`src/rtl/param_sync_fifo.sv`:
```
// Single-clock parameterised FIFO with registered or first-word-fall-through read,
// occupancy counter, almost-full/empty thresholds and overflow/underflow pulses.
module param_sync_fifo #(
    parameter int unsigned Width           = 8,
    parameter int unsigned Depth           = 16,
    parameter int unsigned Almost_full_th  = 12,
    parameter int unsigned Almost_empty_th = 2,
    parameter bit          Fwft            = 1'b0
) (
    input  logic                     Clk,
    input  logic                     Reset_n,
    input  logic                     Wr_en,
    input  logic [Width-1:0]         Data_in,
    input  logic                     Rd_en,
    output logic [Width-1:0]         Data_out,
    output logic                     Data_valid,
    output logic                     Wr_Full,
    output logic                     Rd_Empty,
    output logic                     Almost_full,
    output logic                     Almost_empty,
    output logic [$clog2(Depth):0]   Count,
    output logic                     Overflow,
    output logic                     Underflow
);

    localparam int unsigned AW    = $clog2(Depth);
    localparam logic [AW:0] FULL_C = (AW+1)'(Depth);
    localparam logic [AW:0] AF_TH  = (AW+1)'(Almost_full_th);
    localparam logic [AW:0] AE_TH  = (AW+1)'(Almost_empty_th);

    logic [Width-1:0] mem_q [Depth];
    logic [AW:0]      wr_ptr_q, wr_ptr_d;
    logic [AW:0]      rd_ptr_q, rd_ptr_d;
    logic [AW:0]      count_q, count_d;
    logic             ovf_q, unf_q;
    logic             wr_acc, rd_acc;
    logic [Width-1:0] head;

    // All status flags come from the registered count so they move together.
    assign Wr_Full      = (count_q == FULL_C);
    assign Rd_Empty     = (count_q == '0);
    assign Almost_full  = (count_q >= AF_TH);
    assign Almost_empty = (count_q <= AE_TH);
    assign Count        = count_q;
    assign Overflow     = ovf_q;
    assign Underflow    = unf_q;

    assign head = mem_q[rd_ptr_q[AW-1:0]];

    always_comb begin
        wr_acc   = Wr_en && !Wr_Full;
        rd_acc   = Rd_en && !Rd_Empty;
        wr_ptr_d = wr_ptr_q;
        rd_ptr_d = rd_ptr_q;
        count_d  = count_q;
        if (wr_acc) begin
            wr_ptr_d = wr_ptr_q + 1'b1;
        end
        if (rd_acc) begin
            rd_ptr_d = rd_ptr_q + 1'b1;
        end
        case ({wr_acc, rd_acc})
            2'b10:   count_d = count_q + 1'b1;
            2'b01:   count_d = count_q - 1'b1;
            default: count_d = count_q;
        endcase
    end

    always_ff @(posedge Clk or negedge Reset_n) begin
        if (!Reset_n) begin
            wr_ptr_q <= '0;
            rd_ptr_q <= '0;
            count_q  <= '0;
            ovf_q    <= 1'b0;
            unf_q    <= 1'b0;
        end else begin
            wr_ptr_q <= wr_ptr_d;
            rd_ptr_q <= rd_ptr_d;
            count_q  <= count_d;
            ovf_q    <= Wr_en && Wr_Full;
            unf_q    <= Rd_en && Rd_Empty;
        end
    end

    // Storage is deliberately left out of reset.
    always_ff @(posedge Clk) begin
        if (wr_acc) begin
            mem_q[wr_ptr_q[AW-1:0]] <= Data_in;
        end
    end

    generate
        if (Fwft) begin : g_fwft
            assign Data_out   = Rd_Empty ? '0 : head;
            assign Data_valid = !Rd_Empty;
        end else begin : g_reg
            logic [Width-1:0] dout_q;
            logic             dvalid_q;

            always_ff @(posedge Clk or negedge Reset_n) begin
                if (!Reset_n) begin
                    dout_q   <= '0;
                    dvalid_q <= 1'b0;
                end else begin
                    dvalid_q <= rd_acc;
                    if (rd_acc) begin
                        dout_q <= head;
                    end
                end
            end

            assign Data_out   = dout_q;
            assign Data_valid = dvalid_q;
        end
    endgenerate

endmodule

```
`config.mk`:
```
export PLATFORM = asap7
export DESIGN_NAME = param_sync_fifo
export DESIGN_NICKNAME = d
export VERILOG_FILES = /design/src/rtl/param_sync_fifo.sv
export SDC_FILE = /design/constraint.sdc
export NUM_CORES = 1
export LEC_CHECK = 0
export BUFFER_PORTS_ARGS = -buffer_cell BUFx2_ASAP7_75t_R
export CORE_UTILIZATION = 67
export CORNER = BC
export CTS_CLUSTER_SIZE = 25
export DETAILED_ROUTE_END_ITERATION = 16
export HOLD_SLACK_MARGIN = 10.0
export PLACE_DENSITY = 0.87
export SYNTH_ARGS = -nofsm -noshare
export SYNTH_HDL_FRONTEND = slang
export SYNTH_SLANG_ARGS = --single-unit
```
`constraint.sdc`:
```
# times in ps, capacitances in fF
create_clock -name Clk -period 711 [get_ports Clk]
set_input_delay 71.1 -clock Clk [delete_from_list [all_inputs] [get_ports Clk]]
set_output_delay 71.1 -clock Clk [all_outputs]
set_load 5 [all_outputs]
```
`asap7_excerpts/config.mk`:
```
# Some lines of asap7/config.mk
# The design's config.mk overrides what is set with ?=.
export DONT_USE_CELLS          = *x1p*_ASAP7* *xp*_ASAP7*
export DONT_USE_CELLS          += SDF* ICG*
export IO_PLACER_H             ?= M4
export IO_PLACER_V             ?= M5
export MIN_ROUTING_LAYER       ?= M2
export MIN_CLK_ROUTING_LAYER   ?= M4
export MAX_ROUTING_LAYER       ?= M7
```
`asap7_excerpts/tech.lef`:
```
# Some lines of asap7/lef/asap7_tech_1x_201209.lef
LAYER M2
  TYPE ROUTING ;
  DIRECTION HORIZONTAL ;
  WIDTH 0.018 ;
  PITCH 0.045 0.036 ;
END M2
LAYER M3
  TYPE ROUTING ;
  DIRECTION VERTICAL ;
  PITCH 0.036 ;
  WIDTH 0.018 ;
END M3
LAYER M4
  TYPE ROUTING ;
  DIRECTION HORIZONTAL ;
  PITCH 0.048 ;
  WIDTH 0.024 ;
END M4
LAYER M5
  TYPE ROUTING ;
  DIRECTION VERTICAL ;
  PITCH 0.048 ;
  WIDTH 0.024 ;
END M5
LAYER M6
  TYPE ROUTING ;
  DIRECTION HORIZONTAL ;
  PITCH 0.064 ;
  WIDTH 0.032 ;
END M6
LAYER M7
  TYPE ROUTING ;
  DIRECTION VERTICAL ;
  PITCH 0.064 ;
  WIDTH 0.032 ;
  TYPE ROUTING ;
  DIRECTION VERTICAL ;
END M7
# Some lines of asap7/lef/asap7sc7p5t_28_R_1x_220121a.lef
SITE asap7sc7p5t
  CLASS CORE ;
  SIZE 0.054 BY 0.270 ;
END asap7sc7p5t
```
`asap7_excerpts/setRC.tcl`:
```
# Some lines of asap7/setRC.tcl
# Resistance in kohm and capacitance in fF, per um of wire. Final timing uses extracted values instead.
set_layer_rc -layer M2 -resistance 4.62311E-02 -capacitance 1.84542E-01
set_layer_rc -layer M3 -resistance 3.63251E-02 -capacitance 1.53955E-01
set_layer_rc -layer M4 -resistance 2.03083E-02 -capacitance 1.89434E-01
set_layer_rc -layer M5 -resistance 1.93005E-02 -capacitance 1.71593E-01
set_layer_rc -layer M6 -resistance 1.18619E-02 -capacitance 1.76146E-01
set_layer_rc -layer M7 -resistance 1.25311E-02 -capacitance 1.47030E-01
set_wire_rc -signal -resistance 3.23151E-02 -capacitance 1.73323E-01
set_wire_rc -clock -resistance 5.13971E-02 -capacitance 1.44549E-01
```
`asap7_excerpts/cells.lib`:
```
/* Parts of the Liberty data used for synthesis and timing (excerpt, values as in the source). It
   holds, for a selection of cell families, the type with the most total area after synthesis (run
   1). It also covers part of the worst setup path after layout (run 1). Some of that path's arcs
   have their delay table, in full. The other tables are samples, cut to their first index points.
   All files have the units and conditions of the first. Everything else is left out. */
/* asap7/lib/NLDM/asap7sc7p5t_AO_RVT_FF_nldm_211120.lib.gz */
library (asap7sc7p5t_AO_RVT_FF_nldm_211120) {
  delay_model : table_lookup;
  capacitive_load_unit (1,ff);
  leakage_power_unit : "1pW";
  time_unit : "1ps";
  voltage_unit : "1V";
  input_threshold_pct_fall : 50;
  input_threshold_pct_rise : 50;
  nom_temperature : 0;
  nom_voltage : 0.77;
  output_threshold_pct_fall : 50;
  output_threshold_pct_rise : 50;
  slew_lower_threshold_pct_fall : 10;
  slew_lower_threshold_pct_rise : 10;
  slew_upper_threshold_pct_fall : 90;
  slew_upper_threshold_pct_rise : 90;
  operating_conditions (PVT_0P77V_0C) {
    process : 1;
    temperature : 0;
    voltage : 0.77;
  }
  cell (AO21x1_ASAP7_75t_R) {
    area : 0.08748;
    leakage_power () {
      value : 82.0151;
    }
    pin (Y) {
      direction : output;
      function : "(A1 * A2) + (B)";
      max_capacitance : 46.08;
    }
    pin (A1) {
      direction : input;
      capacitance : 0.620008;
    }
    pin (A2) {
      direction : input;
      capacitance : 0.634173;
    }
    pin (B) {
      direction : input;
      capacitance : 0.634463;
    }
  }
}
/* asap7/lib/NLDM/asap7sc7p5t_INVBUF_RVT_FF_nldm_220122.lib.gz */
library (asap7sc7p5t_INVBUF_RVT_FF_nldm_211120) {
  cell (BUFx2_ASAP7_75t_R) {
    area : 0.0729;
    leakage_power () {
      value : 86.9786;
    }
    pin (Y) {
      direction : output;
      function : "A";
      max_capacitance : 92.16;
    }
    pin (A) {
      direction : input;
      capacitance : 0.577042;
    }
  }
  cell (INVx1_ASAP7_75t_R) {
    area : 0.04374;
    leakage_power () {
      value : 32.6162;
    }
    pin (Y) {
      direction : output;
      function : "!A";
      max_capacitance : 46.08;
    }
    pin (A) {
      direction : input;
      capacitance : 0.683716;
    }
  }
}
/* asap7/lib/NLDM/asap7sc7p5t_SIMPLE_RVT_FF_nldm_211120.lib.gz */
library (asap7sc7p5t_SIMPLE_RVT_FF_nldm_250407) {
  lu_table_template (delay_template_7x7) {
    variable_1 : input_net_transition;
    variable_2 : total_output_net_capacitance;
  }
  cell (AND4x1_ASAP7_75t_R) {
    area : 0.10206;
    cell_leakage_power : 60.849;
    leakage_power () {
      value : 60.849;
    }
    pin (Y) {
      direction : output;
      function : "(A * B * C * D)";
      max_capacitance : 46.08;
    }
    pin (A) {
      direction : input;
      capacitance : 0.65759;
    }
    pin (B) {
      direction : input;
      capacitance : 0.613859;
    }
    pin (C) {
      direction : input;
      capacitance : 0.612111;
    }
    pin (D) {
      direction : input;
      capacitance : 0.630056;
    }
  }
  cell (XNOR2x2_ASAP7_75t_R) {
    area : 0.16038;
    pin (Y) {
      direction : output;
      function : "(A * B) + (!A * !B)";
      max_capacitance : 92.16;
      timing () {
        related_pin : "B";
        timing_sense : non_unate;
        timing_type : combinational;
        cell_rise (delay_template_7x7) {
          index_1 ("5, 10, 20, 40, 80, 160, 320");
          index_2 ("1.44, 2.88, 5.76, 11.52, 23.04, 46.08, 92.16");
          values ( \
            "20.2804, 22.5535, 26.6155, 34.3538, 49.5949, 79.9903, 140.713", \
            "21.748, 24.0141, 28.081, 35.8203, 51.0566, 81.4498, 142.173", \
            "24.3823, 26.647, 30.717, 38.4573, 53.7024, 84.1071, 144.818", \
            "27.984, 30.251, 34.3231, 42.0639, 57.2969, 87.6904, 148.423", \
            "33.1852, 35.4639, 39.5367, 47.2814, 62.5536, 92.9038, 153.617", \
            "40.6356, 42.9341, 47.0218, 54.7773, 70.0252, 100.459, 161.107", \
            "51.6216, 53.9281, 58.0407, 65.8239, 81.1063, 111.496, 172.279" \
          );
        }
      }
    }
    pin (A) {
      direction : input;
      capacitance : 1.08224;
    }
    pin (B) {
      direction : input;
      capacitance : 1.01434;
    }
  }
}
/* asap7/lib/NLDM/asap7sc7p5t_SEQ_RVT_FF_nldm_220123.lib */
library (asap7sc7p5t_SEQ_RVT_FF_nldm_220123) {
  lu_table_template (delay_template_7x7) {
    variable_1 : input_net_transition;
    variable_2 : total_output_net_capacitance;
  }
  power_lut_template (passive_power_template_7x1) {
    variable_1 : input_transition_time;
  }
  cell (DFFASRHQNx1_ASAP7_75t_R) {
    area : 0.37908;
    pin (QN) {
      direction : output;
      function : "IQN";
      max_capacitance : 46.08;
      timing () {
        related_pin : "CLK";
        timing_sense : non_unate;
        timing_type : rising_edge;
        cell_rise (delay_template_7x7) {
          index_1 ("5, 10, 20, 40, 80, 160, 320");
          index_2 ("0.72, 1.44, 2.88, 5.76, 11.52, 23.04, 46.08");
          values ( \
            "36.9439, 40.4758, 46.3054, 55.9834, 72.4464, 103.23, 163.707", \
            "38.459, 42.001, 47.8334, 57.5094, 74.0094, 104.727, 165.441", \
            "41.1668, 44.7092, 50.5411, 60.2201, 76.7139, 107.432, 168.159", \
            "45.1073, 48.6359, 54.4694, 64.1477, 80.6348, 111.372, 172.001", \
            "50.24, 53.786, 59.6159, 69.2883, 85.7843, 116.456, 177.253", \
            "56.9003, 60.432, 66.263, 75.9417, 92.3965, 123.158, 183.723", \
            "64.9872, 68.507, 74.3301, 83.9773, 100.474, 131.281, 191.669" \
          );
        }
      }
    }
    pin (CLK) {
      direction : input;
      capacitance : 0.503152;
    }
    pin (D) {
      direction : input;
      capacitance : 0.623429;
    }
    pin (RESETN) {
      direction : input;
      capacitance : 0.802909;
    }
    pin (SETN) {
      direction : input;
      capacitance : 1.16446;
    }
    ff (IQN,IQNN) {
      clear : "!SETN";
      clocked_on : "CLK";
      next_state : "!D";
      preset : "!RESETN";
    }
  }
  cell (DFFHQNx1_ASAP7_75t_R) {
    area : 0.2916;
    leakage_power () {
      value : 150.698;
    }
    pin (QN) {
      direction : output;
      function : "IQN";
      max_capacitance : 46.08;
    }
    pin (CLK) {
      direction : input;
      capacitance : 0.52201;
      internal_power () {
        when : "(!D * !QN)";
        fall_power (passive_power_template_7x1) {
          index_1 ("5, 10");
          values ( \
            "0.729938, 0.724046" \
          );
        }
      }
    }
    pin (D) {
      direction : input;
      capacitance : 0.62135;
    }
    ff (IQN,IQNN) {
      clocked_on : "CLK";
      next_state : "!D";
    }
  }
}
```
# After elaboration in Yosys (flattened, before gate mapping)
# Memory sizes are Yosys's and may differ from the RTL's. A register that Yosys moved wholly into a read port is not among the register bits.
# Index checks and enable logic that the tools add are counted.
[classes]
add_sub_neg = 4
n_mul = 0
div = 0
magnitude_cmp = 2
eq_ne = 3
shift = 0
n_mux = 3
bitwise_logic = 0
reduce_logical = 9
[ops]
columns = ["operator", "count"]
rows = [
  ["$add 5x1->5 const B", 3],
  ["$pmux 5 s2", 1],
  ["$eq 5x5->1 const B", 1],
  ["$ge 5x4->1 const B", 1],
  ["$le 5x2->1 const B", 1],
  ["$logic_not 5->1", 1],
  ["$sub 5x1->5 const B", 1],
  ["$logic_and 1x1->1", 4],
  ["$logic_not 1->1", 3],
  ["$eq 2x1->1 const B", 1],
  ["$eq 2x2->1 const B", 1],
  ["$mux 1", 2],
  ["$reduce_bool 2->1", 1],
]
[totals]
reg_bits = 18
latch_bits = 0
mem_bits_rw = 128
rom_bits = 0
in_bits = 12
output_inout_bits = 20
wordCells = 28
memories = 1
[mem_list]
columns = ["memory", "depth", "width", "rd", "rd_ports_with_merged_regs", "write_ports", "line_no", "text"]
rows = [
  ["mem_q", 16, 8, 1, 1, 1, "31", "logic [Width-1:0] mem_q [Depth];"],
]

# Longest topological paths before layout
# Gate-level depths: netlist (run 1).
[logic_depth]
ltp_word = 5
ltp_mapped = 13
ltp_nobuf = 10

# Worst setup path after synthesis (run 1)
# No wires, ideal clock.
[synth_path]
path_type = "in2reg"
startpoint = "in Rd_en"
endpoint = "reg count_q[3], in the netlist Count[3]"
setup_time_ps = 14.7
arrival_time_ps = 328.8
t_required_ps = 696.3
setup_slack_ps = 367.5
stages = 13
n_path_buf = 3
cell_sequence = "BUFx2 -> INVx1 -> OR2x2 -> BUFx3 -> BUFx2 -> NOR2x1 -> FAx1 -> INVx1 -> FAx1 -> OR2x2 -> NOR3x1 -> OR4x1 -> XNOR2x2"
[synth_via]
elab_chain_len = 3
elab_cells_between_ends = 5
cone_classes = "eq/ne (2); mux (1); reduce/logical (2)"
[synth_lines]
columns = ["item", "line_no", "text"]
rows = [
  ["start, declared", "14", "input logic Rd_en,"],
  ["$logic_and 1x1->1 (*)", "52", "rd_acc = Rd_en && !Rd_Empty;"],
  ["$eq 2x1->1 or $eq 2x2->1 (tied branches)", "62", "case ({wr_acc, rd_acc})"],
  ["$pmux 5 s2 or $reduce_bool 2->1 (tied branches)", "--", ""],
  ["end signal, assigned", "79", "count_q <= count_d;"],
  ["end, declared", "34", "logic [AW:0] count_q, count_d;"],
]
# Every way passes the cells marked *; elsewhere a longest branch is shown, timed or not.
# A chain may end at the register's enable or synchronous reset.

# Worst setup path in the final report (run 1)
[layout_path]
startpoint = "reg count_q[3], in the netlist Count[3]"
endpoint = "reg count_q[3], in the netlist Count[3]"
[layout_via]
elab_chain_len = 5
elab_cells_between_ends = 12
cone_classes = "add/sub (2); eq/ne (3); mux (1); reduce/logical (6)"
[layout_lines]
columns = ["item", "line_no"]
rows = [
  ["$eq 5x5->1 or $logic_not 5->1 (tied branches)", "40, 41"],
  ["$logic_not 1->1 (on tied branches)", "51, 52"],
  ["$logic_and 1x1->1 (on tied branches)", "51, 52"],
  ["$eq 2x1->1 or $eq 2x2->1 (tied branches)", "62"],
  ["$pmux 5 s2 or $reduce_bool 2->1 (tied branches)", "--"],
]
# Parallel ways exist; a longest one is shown, timed or not.

# The excerpt's cells in the synthesized netlist (run 1)
[synth_cells_by_type]
columns = ["lib_cell", "count", "total_area_um2"]
rows = [
  ["DFFHQNx1", 128, 37.325],
  ["AO21x1", 157, 13.734],
  ["DFFASRHQNx1", 24, 9.098],
  ["AND4x1", 66, 6.736],
  ["INVx1", 128, 5.599],
  ["BUFx2", 70, 5.103],
  ["XNOR2x2", 8, 1.283],
  ["types not in the excerpt (22)", 282, 31.347],
  ["all cells", 863, 110.225],
]

# Slew, load and delay along the final worst setup path (run 1)
# Loads are pin plus wire capacitance. Wire resistance can move a delay away from a plain table lookup.
[layout_path_start]
path_type = "reg2reg"
launch_clk_at_ps = 61.2
[layout_arcs]
columns = ["lib_cell", "arc", "edges", "wire_delay_in_ps", "input_slew_ps", "fanout", "load_cap_fF", "arc_delay_ps", "out_arrival_ps"]
rows = [
  ["DFFASRHQNx1", "CLK to QN", "rise to rise", 0.0, 11.7, 7, 6.74, 60.0, 121.2],
  ["AND5x2", "C to Y", "rise to rise", 1.4, 51.5, 4, 3.20, 37.0, 159.6],
  ["OR2x2", "B to Y", "rise to rise", 0.2, 17.7, 28, 29.68, 50.6, 210.5],
  ["NOR2x1", "A to Y", "rise to fall", 1.2, 100.1, 2, 4.19, 35.8, 247.5],
  ["FAx1", "CI to CON", "fall to rise", 0.2, 44.3, 3, 2.34, 33.8, 281.5],
  ["INVx1", "A to Y", "rise to fall", 0.2, 47.2, 1, 2.22, 16.8, 298.5],
  ["FAx1", "CI to CON", "fall to rise", 0.3, 21.9, 4, 3.33, 32.3, 331.1],
  ["OR2x2", "B to Y", "rise to rise", 0.2, 56.7, 1, 1.68, 24.2, 355.5],
  ["NOR3x1", "C to Y", "rise to fall", 0.2, 9.9, 1, 0.71, 10.9, 366.6],
  ["OR4x1", "A to Y", "fall to fall", 0.1, 17.6, 1, 1.12, 26.3, 393.0],
  ["XNOR2x2", "B to Y", "fall to rise", 0.1, 12.0, 1, 0.71, 21.1, 414.2],
]
[layout_capture]
arrival_time_ps = 414.2
t_required_ps = 760.1
setup_slack_ps = 345.9

==> insert_results.sql, run 1 <==
INSERT INTO impl_metrics (metric_group, metric, value, unit) VALUES
('setup_path', 'r2r_end', 'Count[3]$_DFFE_PN0P_', ''),
('die', 'die_area', '220', 'um^2'),
('drt', 'drtPass1Iterations', '4', ''),
('clock_tree', 'cts_tree', 'built', ''),
('yosys', 'netlist-cell-type-count', '29', ''),
('sta', 'totalNegativeSetupSlack', '0', 'ps'),
('clock_tree', 'worst_skew_pair.late_latency', '63', 'ps'),
('setup_path', 'cp_data_arrival_time', '414', 'ps'),
('clock_tree', 'cts_sinks', '152', ''),
('clock_tree', 'cts_max_path_buffers', '2', ''),
('yosys', 'yosysWarnings', '1', ''),
('setup_path', 'reg2reg_setup_slack', '346', 'ps'),
('setup_path', 'path_cells', 'AND5x2, OR2x2, NOR2x1, FAx1, INVx1, FAx1, OR2x2, NOR3x1, OR4x1, XNOR2x2', ''),
('yosys', 'synth_seq_area_share', '42.1', '%'),
('setup_path', 'worst_setup_path_end_kind', 'flip-flop', ''),
('power', 'leakagePower', '64.5', 'nW'),
('place', 'finalWeightedCongestion', '0.588', ''),
('yosys', 'synth_instances', '863', ''),
('sta', 'slew_headroom', '43.5', '%'),
('die', 'die_y', '14.8', 'um'),
('drt', 'm3_layer_wire_length_in_the_routed_design', '1170', 'um'),
('power', 'power', '1.84', 'mW'),
('setup_path', 'cpMaxStageDelayCell', 'DFFASRHQNx1_ASAP7_75t_R', ''),
('sta', 'max_slew.worst_pin.slew', '181', 'ps'),
('drt', 'wire_length_on_m4', '332', 'um'),
('finish', 'syn2layout_area_growth', '5.83', '%'),
('worst_hold_path', 'hold_class', 'in2async', ''),
('setup_path', 'r2r_start', 'Count[3]$_DFFE_PN0P_', ''),
('global_route', 'grt_first_pass_wirelength', '3650', 'um'),
('clock_tree', 'clkSlewWorstSetupHoldPaths', '12', 'ps'),
('sta', 'finalSetupViolations', '0', ''),
('sta', 'maxClockFrequency', '2740', 'MHz'),
('run_status', 'outcome', 'completed', ''),
('setup_path', 'critPathBufInv', '1', ''),
('finish', 'post-route-cell-area', '117', 'um^2'),
('finish', 'antenna-diode-count', '0', ''),
('drt', 'detailedRoute.firstIterationViolations', '293', ''),
('drt', 'drt_drc_violations_left', '0', ''),
('sta', 'timing.clock.skew', '4.23', 'ps'),
('yosys', 'syn_area_per_cell', '0.128', 'um^2'),
('drt', 'num_vias', '7880', ''),
('drt', 'routed_wire_length_per_instance', '2.38', 'um'),
('drt', 'vias_per_cell', '8.12', ''),
('sta', 'min_period_over_period', '51.4', '%'),
('die', 'horizontal_extent_of_the_die', '14.8', 'um'),
('global_route', 'grt_util_all_layers', '12.8', '%'),
('clock_tree', 'cts-root-buf', 'BUFx4_ASAP7_75t_R', ''),
('clock_tree', 'setup_fix_buffers_added_after_clock_tree_synthesis', '0', ''),
('die', 'start_util', '67.9', '%'),
('setup_path', 'cp-start-kind', 'flip-flop', ''),
('global_route', 'sum_of_overflow_across_all_layers_after_global_routing', '0', ''),
('global_route', 'via_count_of_the_first_global_routing_pass', '7033', ''),
('place', 'hpwl_dp', '1460', 'um'),
('clock_tree', 'cts_hold_buffers', '0', ''),
('drt', 'postRouteAntennaNets', '0', ''),
('clock_tree', 'cts-htree-levels', '4', ''),
('place', 'area_after_dpl', '111', 'um^2'),
('die', 'fp.coreArea', '162', 'um^2'),
('job', 'cap_viol_max_count', '0', ''),
('global_route', 'grt_start_max_net_pins', '68', ''),
('setup_path', 'critical_path.max_stage_delay', '60', 'ps'),
('clock_tree', 'inserted_clock_buffers', '17', ''),
('drt', 'finalWirelength', '2310', 'um'),
('finish', 'final_core_util', '71.8', '%'),
('clock_tree', 'cts_resized', '0', ''),
('yosys', 'fraction_of_synthesis_flops_using_an_asynchronous_set_or_reset_pin', '15.8', '%'),
('drt', 'wl_m2', '761', 'um'),
('place', 'port_buffers', '31', ''),
('die', 'row_count', '47', ''),
('sta', 'final_max_slew_viol_count', '0', ''),
('yosys', 'mappedNetlistArea', '110', 'um^2');
-- sequential cells by signal (all words and copies together) (netlist names) --
| name | cells |
|---|---|
| mem_q | 128 |
| Data_valid | 1 |
| Data_out | 8 |
| Overflow | 1 |
| wr_ptr_q | 4 |
| Underflow | 1 |
| Count | 5 |
| rd_ptr_q | 4 |
-- synthesized netlist by cell type, types with 3 or more instances --
| cell | number | area (um^2) |
|---|---|---|
| AO222x2_ASAP7_75t_R | 8 | 1.40 |
| OA21x2_ASAP7_75t_R | 3 | 0.306 |
| INVx1_ASAP7_75t_R | 128 | 5.60 |
| DFFASRHQNx1_ASAP7_75t_R | 24 | 9.10 |
| AOI221x1_ASAP7_75t_R | 25 | 5.10 |
| AND4x1_ASAP7_75t_R | 66 | 6.74 |
| AOI211x1_ASAP7_75t_R | 9 | 1.57 |
| BUFx3_ASAP7_75t_R | 7 | 0.612 |
| XNOR2x2_ASAP7_75t_R | 8 | 1.28 |
| AND3x1_ASAP7_75t_R | 68 | 5.95 |
| NOR2x1_ASAP7_75t_R | 5 | 0.437 |
| DFFHQNx1_ASAP7_75t_R | 128 | 37.3 |
| AOI21x1_ASAP7_75t_R | 36 | 4.20 |
| NAND2x1_ASAP7_75t_R | 12 | 1.05 |
| BUFx2_ASAP7_75t_R | 70 | 5.10 |
| AND2x2_ASAP7_75t_R | 69 | 6.04 |
| OR2x2_ASAP7_75t_R | 10 | 0.875 |
| OR4x1_ASAP7_75t_R | 9 | 0.919 |
| OA211x2_ASAP7_75t_R | 9 | 1.05 |
| AO21x1_ASAP7_75t_R | 157 | 13.7 |
-- cells by family after synthesis --
| family | Yosys count | share of synthesized area (%) |
|---|---|---|
| AO/OA/AOI/OAI | 250 | 25.2 |
| XOR/XNOR | 8 | 1.16 |
| adder cells (fa/ha/maj) | 2 | 0.370 |
| buffers and inverters | 205 | 10.3 |
| flip-flops | 152 | 42.1 |
| other | 1 | 0.0397 |
| AND/OR/NAND/NOR | 245 | 20.8 |
-- worst max path at each step --
stage                               from              endpoint  slack (ps)  cells past startpoint
finish              Count[3]$_DFFE_PN0P_  Count[3]$_DFFE_PN0P_         346                     10
global route        Count[3]$_DFFE_PN0P_  Count[3]$_DFFE_PN0P_         336                     10
CTS                 Count[3]$_DFFE_PN0P_  Count[3]$_DFFE_PN0P_         348                     10
detailed placement                 Rd_en  Count[3]$_DFFE_PN0P_         339                     11
global placement                   Rd_en  Count[3]$_DFFE_PN0P_         350                     11
floorplan                          Rd_en  Count[3]$_DFFE_PN0P_         367                     13
-- area by class of cell --
class	instances	area, um^2
multi-input combinational	505	52.4
clock inverter	4	0.262
tie	24	1.05
inverter	128	5.60
tap	94	2.74
sequential	152	46.4
fill	751	45.8
timing repair buffer	36	2.70
clock buffer	28	5.44
-- cells in the final DEF, fill, tap and decap left out, drive strengths merged --
cell type  instances
AO21             157
INV              132
DFFHQN           128
AND2              69
AND3              68
AND4              67
BUF               64
AOI21             36
AOI221            25
DFFASRHQN         24
TIEHI             24
NAND2             12
OR2               10
OR4                9
AOI211             9
OA211              9
XNOR2              8
AO222              8
NOR2               5
OA21               3
OAI21              2
NOR3               2
FA                 2
AND5               1
OR3                1
OR5                1
OA31               1
-- power breakdown --
part	internal, mW	total (mW)	switching (mW)
Clock	0.212	0.337	0.126
Sequential	0.598	0.708	0.110
Combinational	0.355	0.793	0.438
Total	1.17	1.84	0.674
-- through the flow --
stage | cells | setup WS [ps]
2_1_floorplan | 886 | 367
3_3_place_gp | 939 | 350
3_5_place_dp | 939 | 339
4_1_cts | 971 | 348
5_1_grt | 971 | 336
6_report | 971 | 346
-- per-layer routing --
layer / vias to the layer above / GRT usage (%) / share of wire, %
M1: 2940 / - / -
M2: 4214 / 30.0 / 33
M3: 677 / 26.0 / 51
M4: 49 / 3.14 / 14
M5: 0 / 3.03 / 2.1
M6: 0 / 0 / 0
M7: - / 0 / 0
Power figures use the tool's default switching activity.
==> run 2: changes to the inputs <==
- CORE_UTILIZATION: 67 -> 56
- PLACE_DENSITY: 0.87 -> 0.78
- clock period: 711 -> 327 ps (I/O delays scaled with it)
==> run 2 against run 1 <==
Compared with the run above: cell area is 1.6% higher; non-clock buffer count is 18 higher; wire length is 1.1% higher; critical endpoint unchanged; sequential power is 120% higher; sequential cell count stayed put; sequential share of layout area is 0.63 points lower.
==> insert_results.sql, run 2 (synthesis gave the netlist of run 1 again) <==
INSERT INTO impl_metrics (metric_group, metric, value, unit) VALUES
('clock_tree', 'clkSlewWorstSetupHoldPaths', '12', 'ps'),
('global_route', 'via_count_of_the_first_global_routing_pass', '7002', ''),
('sta', 'maxClockFrequency', '3370', 'MHz'),
('clock_tree', 'inserted_clock_buffers', '17', ''),
('place', 'area_after_dpl', '112', 'um^2'),
('finish', 'most-common-layout-cells', 'AO21x1_ASAP7_75t_R, INVx1_ASAP7_75t_R, DFFHQNx1_ASAP7_75t_R', ''),
('finish', 'design.final.nets', '896', ''),
('clock_tree', 'setup_fix_buffers_added_after_clock_tree_synthesis', '0', ''),
('setup_path', 'reg2reg_setup_slack', '31', 'ps'),
('global_route', 'grt_start_max_net_pins', '66', ''),
('sta', 'totalNegativeSetupSlack', '0', 'ps'),
('job', 'cap_viol_max_count', '0', ''),
('power', 'power_frac_clock', '17.8', '%'),
('die', 'die_area', '257', 'um^2'),
('finish', 'stdcell_count', '996', ''),
('setup_path', 'crit_path_start', 'Count[2]$_DFFE_PN0P_', ''),
('setup_path', 'critical_path_depth', '10', ''),
('drt', 'finalWirelength', '2340', 'um'),
('setup_path', 'r2r_end', 'Count[3]$_DFFE_PN0P_', ''),
('clock_tree', 'cts-root-buf', 'BUFx4_ASAP7_75t_R', ''),
('setup_path', 'ff2ff_path_depth', '10', ''),
('setup_path', 'worst_setup_path_end_kind', 'flip-flop', ''),
('global_route', 'sum_of_overflow_across_all_layers_after_global_routing', '0', ''),
('finish', 'final_common_cell', 'AO21x1_ASAP7_75t_R', ''),
('setup_path', 'crit_type', 'reg2reg', ''),
('clock_tree', 'cts_max_path_buffers', '2', ''),
('setup_path', 'critPathMaxFanout', '7', ''),
('clock_tree', 'cts_tree', 'built', ''),
('sta', 'min_period_over_period', '90.6', '%'),
('setup_path', 'critPathBufInv', '1', ''),
('sta', 'slew_headroom', '53.7', '%'),
('power', 'p_int', '2.51', 'mW'),
('sta', 'max_slew.worst_pin.slew', '148', 'ps'),
('finish', 'syn2layout_area_growth', '7.53', '%'),
('setup_path', 'critical_path.max_stage_delay', '59', 'ps'),
('power', 'leakagePower', '65.6', 'nW'),
('clock_tree', 'cts_hold_buffers', '10', ''),
('sta', 'final_max_slew_viol_count', '0', ''),
('drt', 'num_vias', '7819', ''),
('finish', 'largest_reg_flops', '128', ''),
('run_status', 'outcome', 'completed', ''),
('setup_path', 'critPathCapture', 'Count[3]$_DFFE_PN0P_', ''),
('sta', 'post-route-min-period', '296', 'ps'),
('clock_tree', 'worst_skew_pair.late_latency', '63', 'ps'),
('sta', 'finalHoldViolations', '0', ''),
('worst_hold_path', 'hold_class', 'in2reg', ''),
('drt', 'drt_drc_violations_left', '0', ''),
('place', 'hpwl_dp', '1440', 'um'),
('clock_tree', 'cts_sinks', '152', ''),
('die', 'fp.coreArea', '193', 'um^2'),
('die', 'die_y', '16.0', 'um'),
('setup_path', 'cpMaxStageDelayCell', 'DFFASRHQNx1_ASAP7_75t_R', ''),
('place', 'finalWeightedCongestion', '0.559', ''),
('drt', 'detailedRoute.firstIterationViolations', '258', ''),
('place', 'port_buffers', '31', ''),
('power', 'power.density_cell_area', '33600', 'mW/mm^2'),
('setup_path', 'r2r_start', 'Count[2]$_DFFE_PN0P_', ''),
('finish', 'antenna-diode-count', '0', ''),
('sta', 'timing.clock.skew', '3.95', 'ps'),
('clock_tree', 'cts_resized', '0', ''),
('power', 'power_switching_share', '37.0', '%'),
('sta', 'finalSetupViolations', '0', ''),
('sta', 'rsz0062_at_grt', 'no', ''),
('setup_path', 'category_of_cells_accounting_for_the_largest_share_of_critical_path_delay', 'simple AND/OR/NAND/NOR gates', ''),
('die', 'floorplan.io_pins', '32', ''),
('die', 'horizontal_extent_of_the_die', '16.0', 'um'),
('power', 'vdd_ir_drop_max', '9730', 'uV'),
('global_route', 'grt_util_all_layers', '11.2', '%'),
('place', 'place.detailed.instances', '955', ''),
('finish', 'layout-drive-gt1-share', '21.9', '%'),
('drt', 'drtPass1Iterations', '4', ''),
('power', 'net-switching-power', '1.47', 'mW'),
('power', 'share_seq_of_total_power', '38.5', '%'),
('power', 'combinational_group_share_of_total_power', '43.7', '%'),
('drt', 'postRouteAntennaNets', '0', ''),
('global_route', 'grt_first_pass_wirelength', '3670', 'um'),
('drt', 'routed_wire_length_per_instance', '2.35', 'um'),
('setup_path', 'cp-start-kind', 'flip-flop', ''),
('finish', 'post-route-cell-area', '119', 'um^2'),
('setup_path', 'cp_data_arrival_time', '346', 'ps'),
('setup_path', 'worst-endpoint-required', '376', 'ps'),
('clock_tree', 'cts-htree-levels', '4', ''),
('die', 'start_util', '57.2', '%'),
('setup_path', 'path_cells', 'AND5x2, OR2x2, NOR2x2, FAx1, INVx1, FAx1, OR2x2, NOR3x1, OR4x1, XNOR2x2', ''),
('drt', 'vias_per_cell', '7.85', ''),
('die', 'row_count', '51', '');
[run 2: cell count changes in the layout (fill, tap and decap cells not counted), sizes merged]
| cell | delta |
|---|---|
| CKINVDC | +1 |
| INV | +2 |
| BUF | +14 |
[run 2: worst min path at each step]
stage | startpoint | endpoint | slack, ps | cells after the start
finish | Data_in[4] | mem_q[3][4]$_DFFE_PP_ | 12 | 3
global route | Data_in[2] | mem_q[11][2]$_DFFE_PP_ | 10 | 3
CTS | Data_in[1] | mem_q[0][1]$_DFFE_PP_ | 11 | 3
detailed placement | mem_q[14][0]$_DFFE_PP_ | mem_q[14][0]$_DFFE_PP_ | 35 | 1
global placement | mem_q[12][0]$_DFFE_PP_ | mem_q[12][0]$_DFFE_PP_ | 35 | 1
floorplan | Reset_n | Count[0]$_DFFE_PN0P_ | 16 | 0
[run 2: final cells by class]
type / count / area [um^2]
clock buffer: 24 / 4.86
clock inverter: 7 / 0.816
fill: 995 / 74.1
inverter: 128 / 5.60
multi-input combinational: 505 / 52.5
sequential: 152 / 46.4
tap: 102 / 2.97
tie: 24 / 1.05
timing repair buffer: 54 / 4.30
[run 2: tightest hold or removal path: cells and delay by family]
family | cells | cell delay [ps]
compound gates | 1 | 12
simple gates | 1 | 16
buf+inv | 1 | 23
[run 2: per-stage QoR]
| stage | utilization (%) | total power, mW | hold WS, ps | worst slack [ps] |
|---|---|---|---|---|
| CTS | 61.5 | 3.97 | 10.9 | 31.5 |
| global route | 61.5 | 4.09 | 10.3 | 21.4 |
| detailed placement | 58.2 | 3.27 | 35.3 | 32.5 |
| finish | 61.5 | 3.98 | 11.9 | 30.6 |
| floorplan | - | 3.10 | 15.8 | 0.721 |
| global placement | 58.2 | 3.26 | 34.8 | 38.3 |
[run 2: power groups by stage]
stage | Sequential, mW | Clock [mW] | Combinational, mW
floorplan | 1.50 | 0 | 1.60
global placement | 1.55 | 0 | 1.71
detailed placement | 1.56 | 0 | 1.72
CTS | 1.53 | 0.712 | 1.73
global route | 1.56 | 0.732 | 1.81
finish | 1.53 | 0.710 | 1.74
[run 2: metal layers]
layer	routed length (um)	share of wire [%]	up-vias	global-route usage, %
M1	-	-	2975	-
M2	885	38	4245	26.9
M3	1140	49	550	22.4
M4	273	12	47	2.92
M5	38	1.6	2	2.37
M6	0	0	0	0
M7	0	0	-	0
==> run 3: changes to the inputs <==
==> constraint.sdc (replaced) <==
# times in ps, capacitances in fF
create_clock -name Clk -period 327 [get_ports Clk]
set_input_delay 65.4 -clock Clk [delete_from_list [all_inputs] [get_ports Clk]]
set_output_delay 65.4 -clock Clk [all_outputs]
set_load 5 [all_outputs]
==> run 3 against run 2 <==
Compared with the run above: die area is the same; largest cell class unchanged; critical path depth is the same; sequential cell count is the same; wire length shrank 2.1%; cell area shrank 1.0%; combinational power is essentially flat; global-route usage shrank 0.29 points; critical endpoint unchanged; count of clock-buffer cells in the layout shrank 2.
==> insert_results.sql, run 3 (synthesis gave the netlist of run 1 again) <==
INSERT INTO impl_metrics (metric_group, metric, value, unit) VALUES
('drt', 'drtPass1Iterations', '4', ''),
('finish', 'antenna-diode-count', '0', ''),
('setup_path', 'cp_data_arrival_time', '348', 'ps'),
('die', 'fp.coreArea', '193', 'um^2'),
('setup_path', 'critPathBufInv', '1', ''),
('die', 'die_y', '16.0', 'um'),
('setup_path', 'critical_path.max_stage_delay', '58', 'ps'),
('sta', 'finalSetupViolations', '0', ''),
('die', 'die_area', '257', 'um^2'),
('sta', 'final_max_slew_viol_count', '0', ''),
('sta', 'rsz0062_at_grt', 'no', ''),
('drt', 'postRouteAntennaNets', '0', ''),
('finish', 'design.final.nets', '888', ''),
('setup_path', 'crit_type', 'reg2reg', ''),
('global_route', 'grt_util_all_layers', '10.9', '%'),
('place', 'hpwl_dp', '1420', 'um'),
('finish', 'largest_reg_flops', '128', ''),
('clock_tree', 'worst_skew_pair.late_latency', '63', 'ps'),
('global_route', 'via_count_of_the_first_global_routing_pass', '7076', ''),
('place', 'finalWeightedCongestion', '0.584', ''),
('finish', 'final_common_cell', 'AO21x1_ASAP7_75t_R', ''),
('drt', 'drt_drc_violations_left', '0', ''),
('sta', 'finalHoldViolations', '0', ''),
('global_route', 'grt_first_pass_wirelength', '3610', 'um'),
('worst_hold_path', 'hold_class', 'in2reg', ''),
('finish', 'syn2layout_area_growth', '6.45', '%'),
('place', 'port_buffers', '31', ''),
('drt', 'finalWirelength', '2290', 'um'),
('setup_path', 'critPathMaxFanout', '7', ''),
('worst_hold_path', 'worst_hold_path.num_cells', '2', ''),
('setup_path', 'r2r_end', 'Count[3]$_DFFE_PN0P_', ''),
('sta', 'totalNegativeSetupSlack', '0', 'ps'),
('setup_path', 'category_of_cells_accounting_for_the_largest_share_of_critical_path_delay', 'simple AND/OR/NAND/NOR gates', ''),
('clock_tree', 'cts-htree-levels', '4', ''),
('clock_tree', 'cts-root-buf', 'BUFx4_ASAP7_75t_R', ''),
('die', 'horizontal_extent_of_the_die', '16.0', 'um'),
('sta', 'min_period_over_period', '90.8', '%'),
('drt', 'detailedRoute.firstIterationViolations', '244', ''),
('sta', 'maxClockFrequency', '3370', 'MHz'),
('setup_path', 'ff2ff_path_depth', '10', ''),
('die', 'floorplan.io_pins', '32', ''),
('power', 'vdd_ir_drop_max', '7900', 'uV'),
('sta', 'post-route-worst-setup-slack', '29.9', 'ps'),
('worst_hold_path', 'holdPathEnd', 'Overflow$_DFF_PN0_', ''),
('clock_tree', 'inserted_clock_buffers', '17', ''),
('place', 'pre_cts_ws', '24.3', 'ps'),
('sta', 'slew_headroom', '60.2', '%'),
('drt', 'num_vias', '7794', ''),
('power', 'leakagePower', '64.7', 'nW'),
('die', 'row_count', '51', ''),
('finish', 'post-route-cell-area', '117', 'um^2'),
('clock_tree', 'cts_sinks', '152', ''),
('setup_path', 'cpMaxStageDelayCell', 'DFFASRHQNx1_ASAP7_75t_R', ''),
('sta', 'post-route-min-period', '297', 'ps'),
('drt', 'routed_wire_length_per_instance', '2.31', 'um'),
('global_route', 'grt_start_max_net_pins', '45', ''),
('global_route', 'sum_of_overflow_across_all_layers_after_global_routing', '0', ''),
('place', 'area_after_dpl', '112', 'um^2'),
('die', 'start_util', '57.2', '%'),
('finish', 'most-common-layout-cells', 'AO21x1_ASAP7_75t_R, INVx1_ASAP7_75t_R, DFFHQNx1_ASAP7_75t_R', ''),
('setup_path', 'worst_setup_path_end_kind', 'flip-flop', ''),
('sta', 'timing.clock.skew', '3.99', 'ps'),
('setup_path', 'worst-endpoint-required', '377', 'ps'),
('power', 'power.density_cell_area', '33600', 'mW/mm^2'),
('drt', 'wire_length_on_m4', '278', 'um'),
('drt', 'vias_per_cell', '7.88', ''),
('setup_path', 'reg2reg_setup_slack', '30', 'ps'),
('clock_tree', 'cts_tree', 'built', ''),
('run_status', 'outcome', 'completed', ''),
('sta', 'max_slew.worst_pin.slew', '127', 'ps'),
('finish', 'layout-drive-gt1-share', '21.3', '%'),
('setup_path', 'path_cells', 'AND5x2, OR2x2, NOR2x2, FAx1, INVx1, FAx1, OR2x2, NOR3x1, OR4x1, XNOR2x2', ''),
('setup_path', 'r2r_start', 'Count[3]$_DFFE_PN0P_', ''),
('setup_path', 'cp-start-kind', 'flip-flop', ''),
('clock_tree', 'cts_max_path_buffers', '2', ''),
('clock_tree', 'clkSlewWorstSetupHoldPaths', '13', 'ps'),
('job', 'cap_viol_max_count', '0', ''),
('drt', 'wl_m2', '832', 'um'),
('drt', 'm3_layer_wire_length_in_the_routed_design', '1140', 'um'),
('worst_hold_path', 'min_from', 'Wr_en', '');
==> run 3: changes by cell type in the layout (fill, tap and decap cells not counted), sizes merged <==
| cell | change |
|---|---|
| BUF | -10 |
| INV | +4 |
| CKINVDC | -1 |
==> run 3: how the worst max path moves through the flow <==
stage / cells after the start / slack, ps / end / start
after floorplan: 12 / 0.7 / Count[3]$_DFFE_PN0P_ / Count[3]$_DFFE_PN0P_
after global placement: 11 / 30 / Count[3]$_DFFE_PN0P_ / Rd_en
after detailed placement: 11 / 24 / Count[3]$_DFFE_PN0P_ / Rd_en
after CTS: 10 / 32 / Count[3]$_DFFE_PN0P_ / Count[3]$_DFFE_PN0P_
after global routing: 10 / 20 / Count[3]$_DFFE_PN0P_ / Count[3]$_DFFE_PN0P_
final: 10 / 30 / Count[3]$_DFFE_PN0P_ / Count[3]$_DFFE_PN0P_
==> run 3: final cells by class <==
type | count | area, um^2
Tie cell | 24 | 1.05
Inverter | 128 | 5.60
Fill cell | 1006 | 75.2
Clock inverter | 10 | 0.773
Clock buffer | 22 | 4.46
Sequential cell | 152 | 46.4
Timing Repair Buffer | 46 | 3.56
Multi-Input combinational cell | 505 | 52.5
Tap cell | 102 | 2.97
==> run 3: metal layers <==
layer,vias to the layer above,GRT usage (%),part of all wire [%]
M4,48,3.31,12
M1,2960,-,-
M5,0,2.06,1.7
M7,-,0,0
M6,0,0,0
M3,539,22.1,50
M2,4247,25.7,36
==> run 3: metrics by stage <==
stage / hold slack (ps) / instances / util, % / power, mW
finish: 15.9 / 989 / 60.9 / 3.95
global route: 13.5 / 989 / 60.9 / 4.06
CTS: 11.6 / 988 / 60.9 / 3.94
detailed placement: 35.2 / 956 / 58.2 / 3.27
global placement: 34.8 / 956 / 58.2 / 3.25
floorplan: 34.0 / 886 / - / 3.10
==> run 3: report_power, final <==
part           switching (mW)  leakage (nW)  internal [mW]
logic                   0.962          37.4          0.779
clock network           0.288          4.79          0.398
registers               0.219          22.5           1.30
==> run 3: what timing repair did <==
action                                 4_1_cts  5_1_grt
setup buffers                                0        0
hold buffers                                 0        1
resized for setup                            0        0
endpoints found under the hold margin        0        2
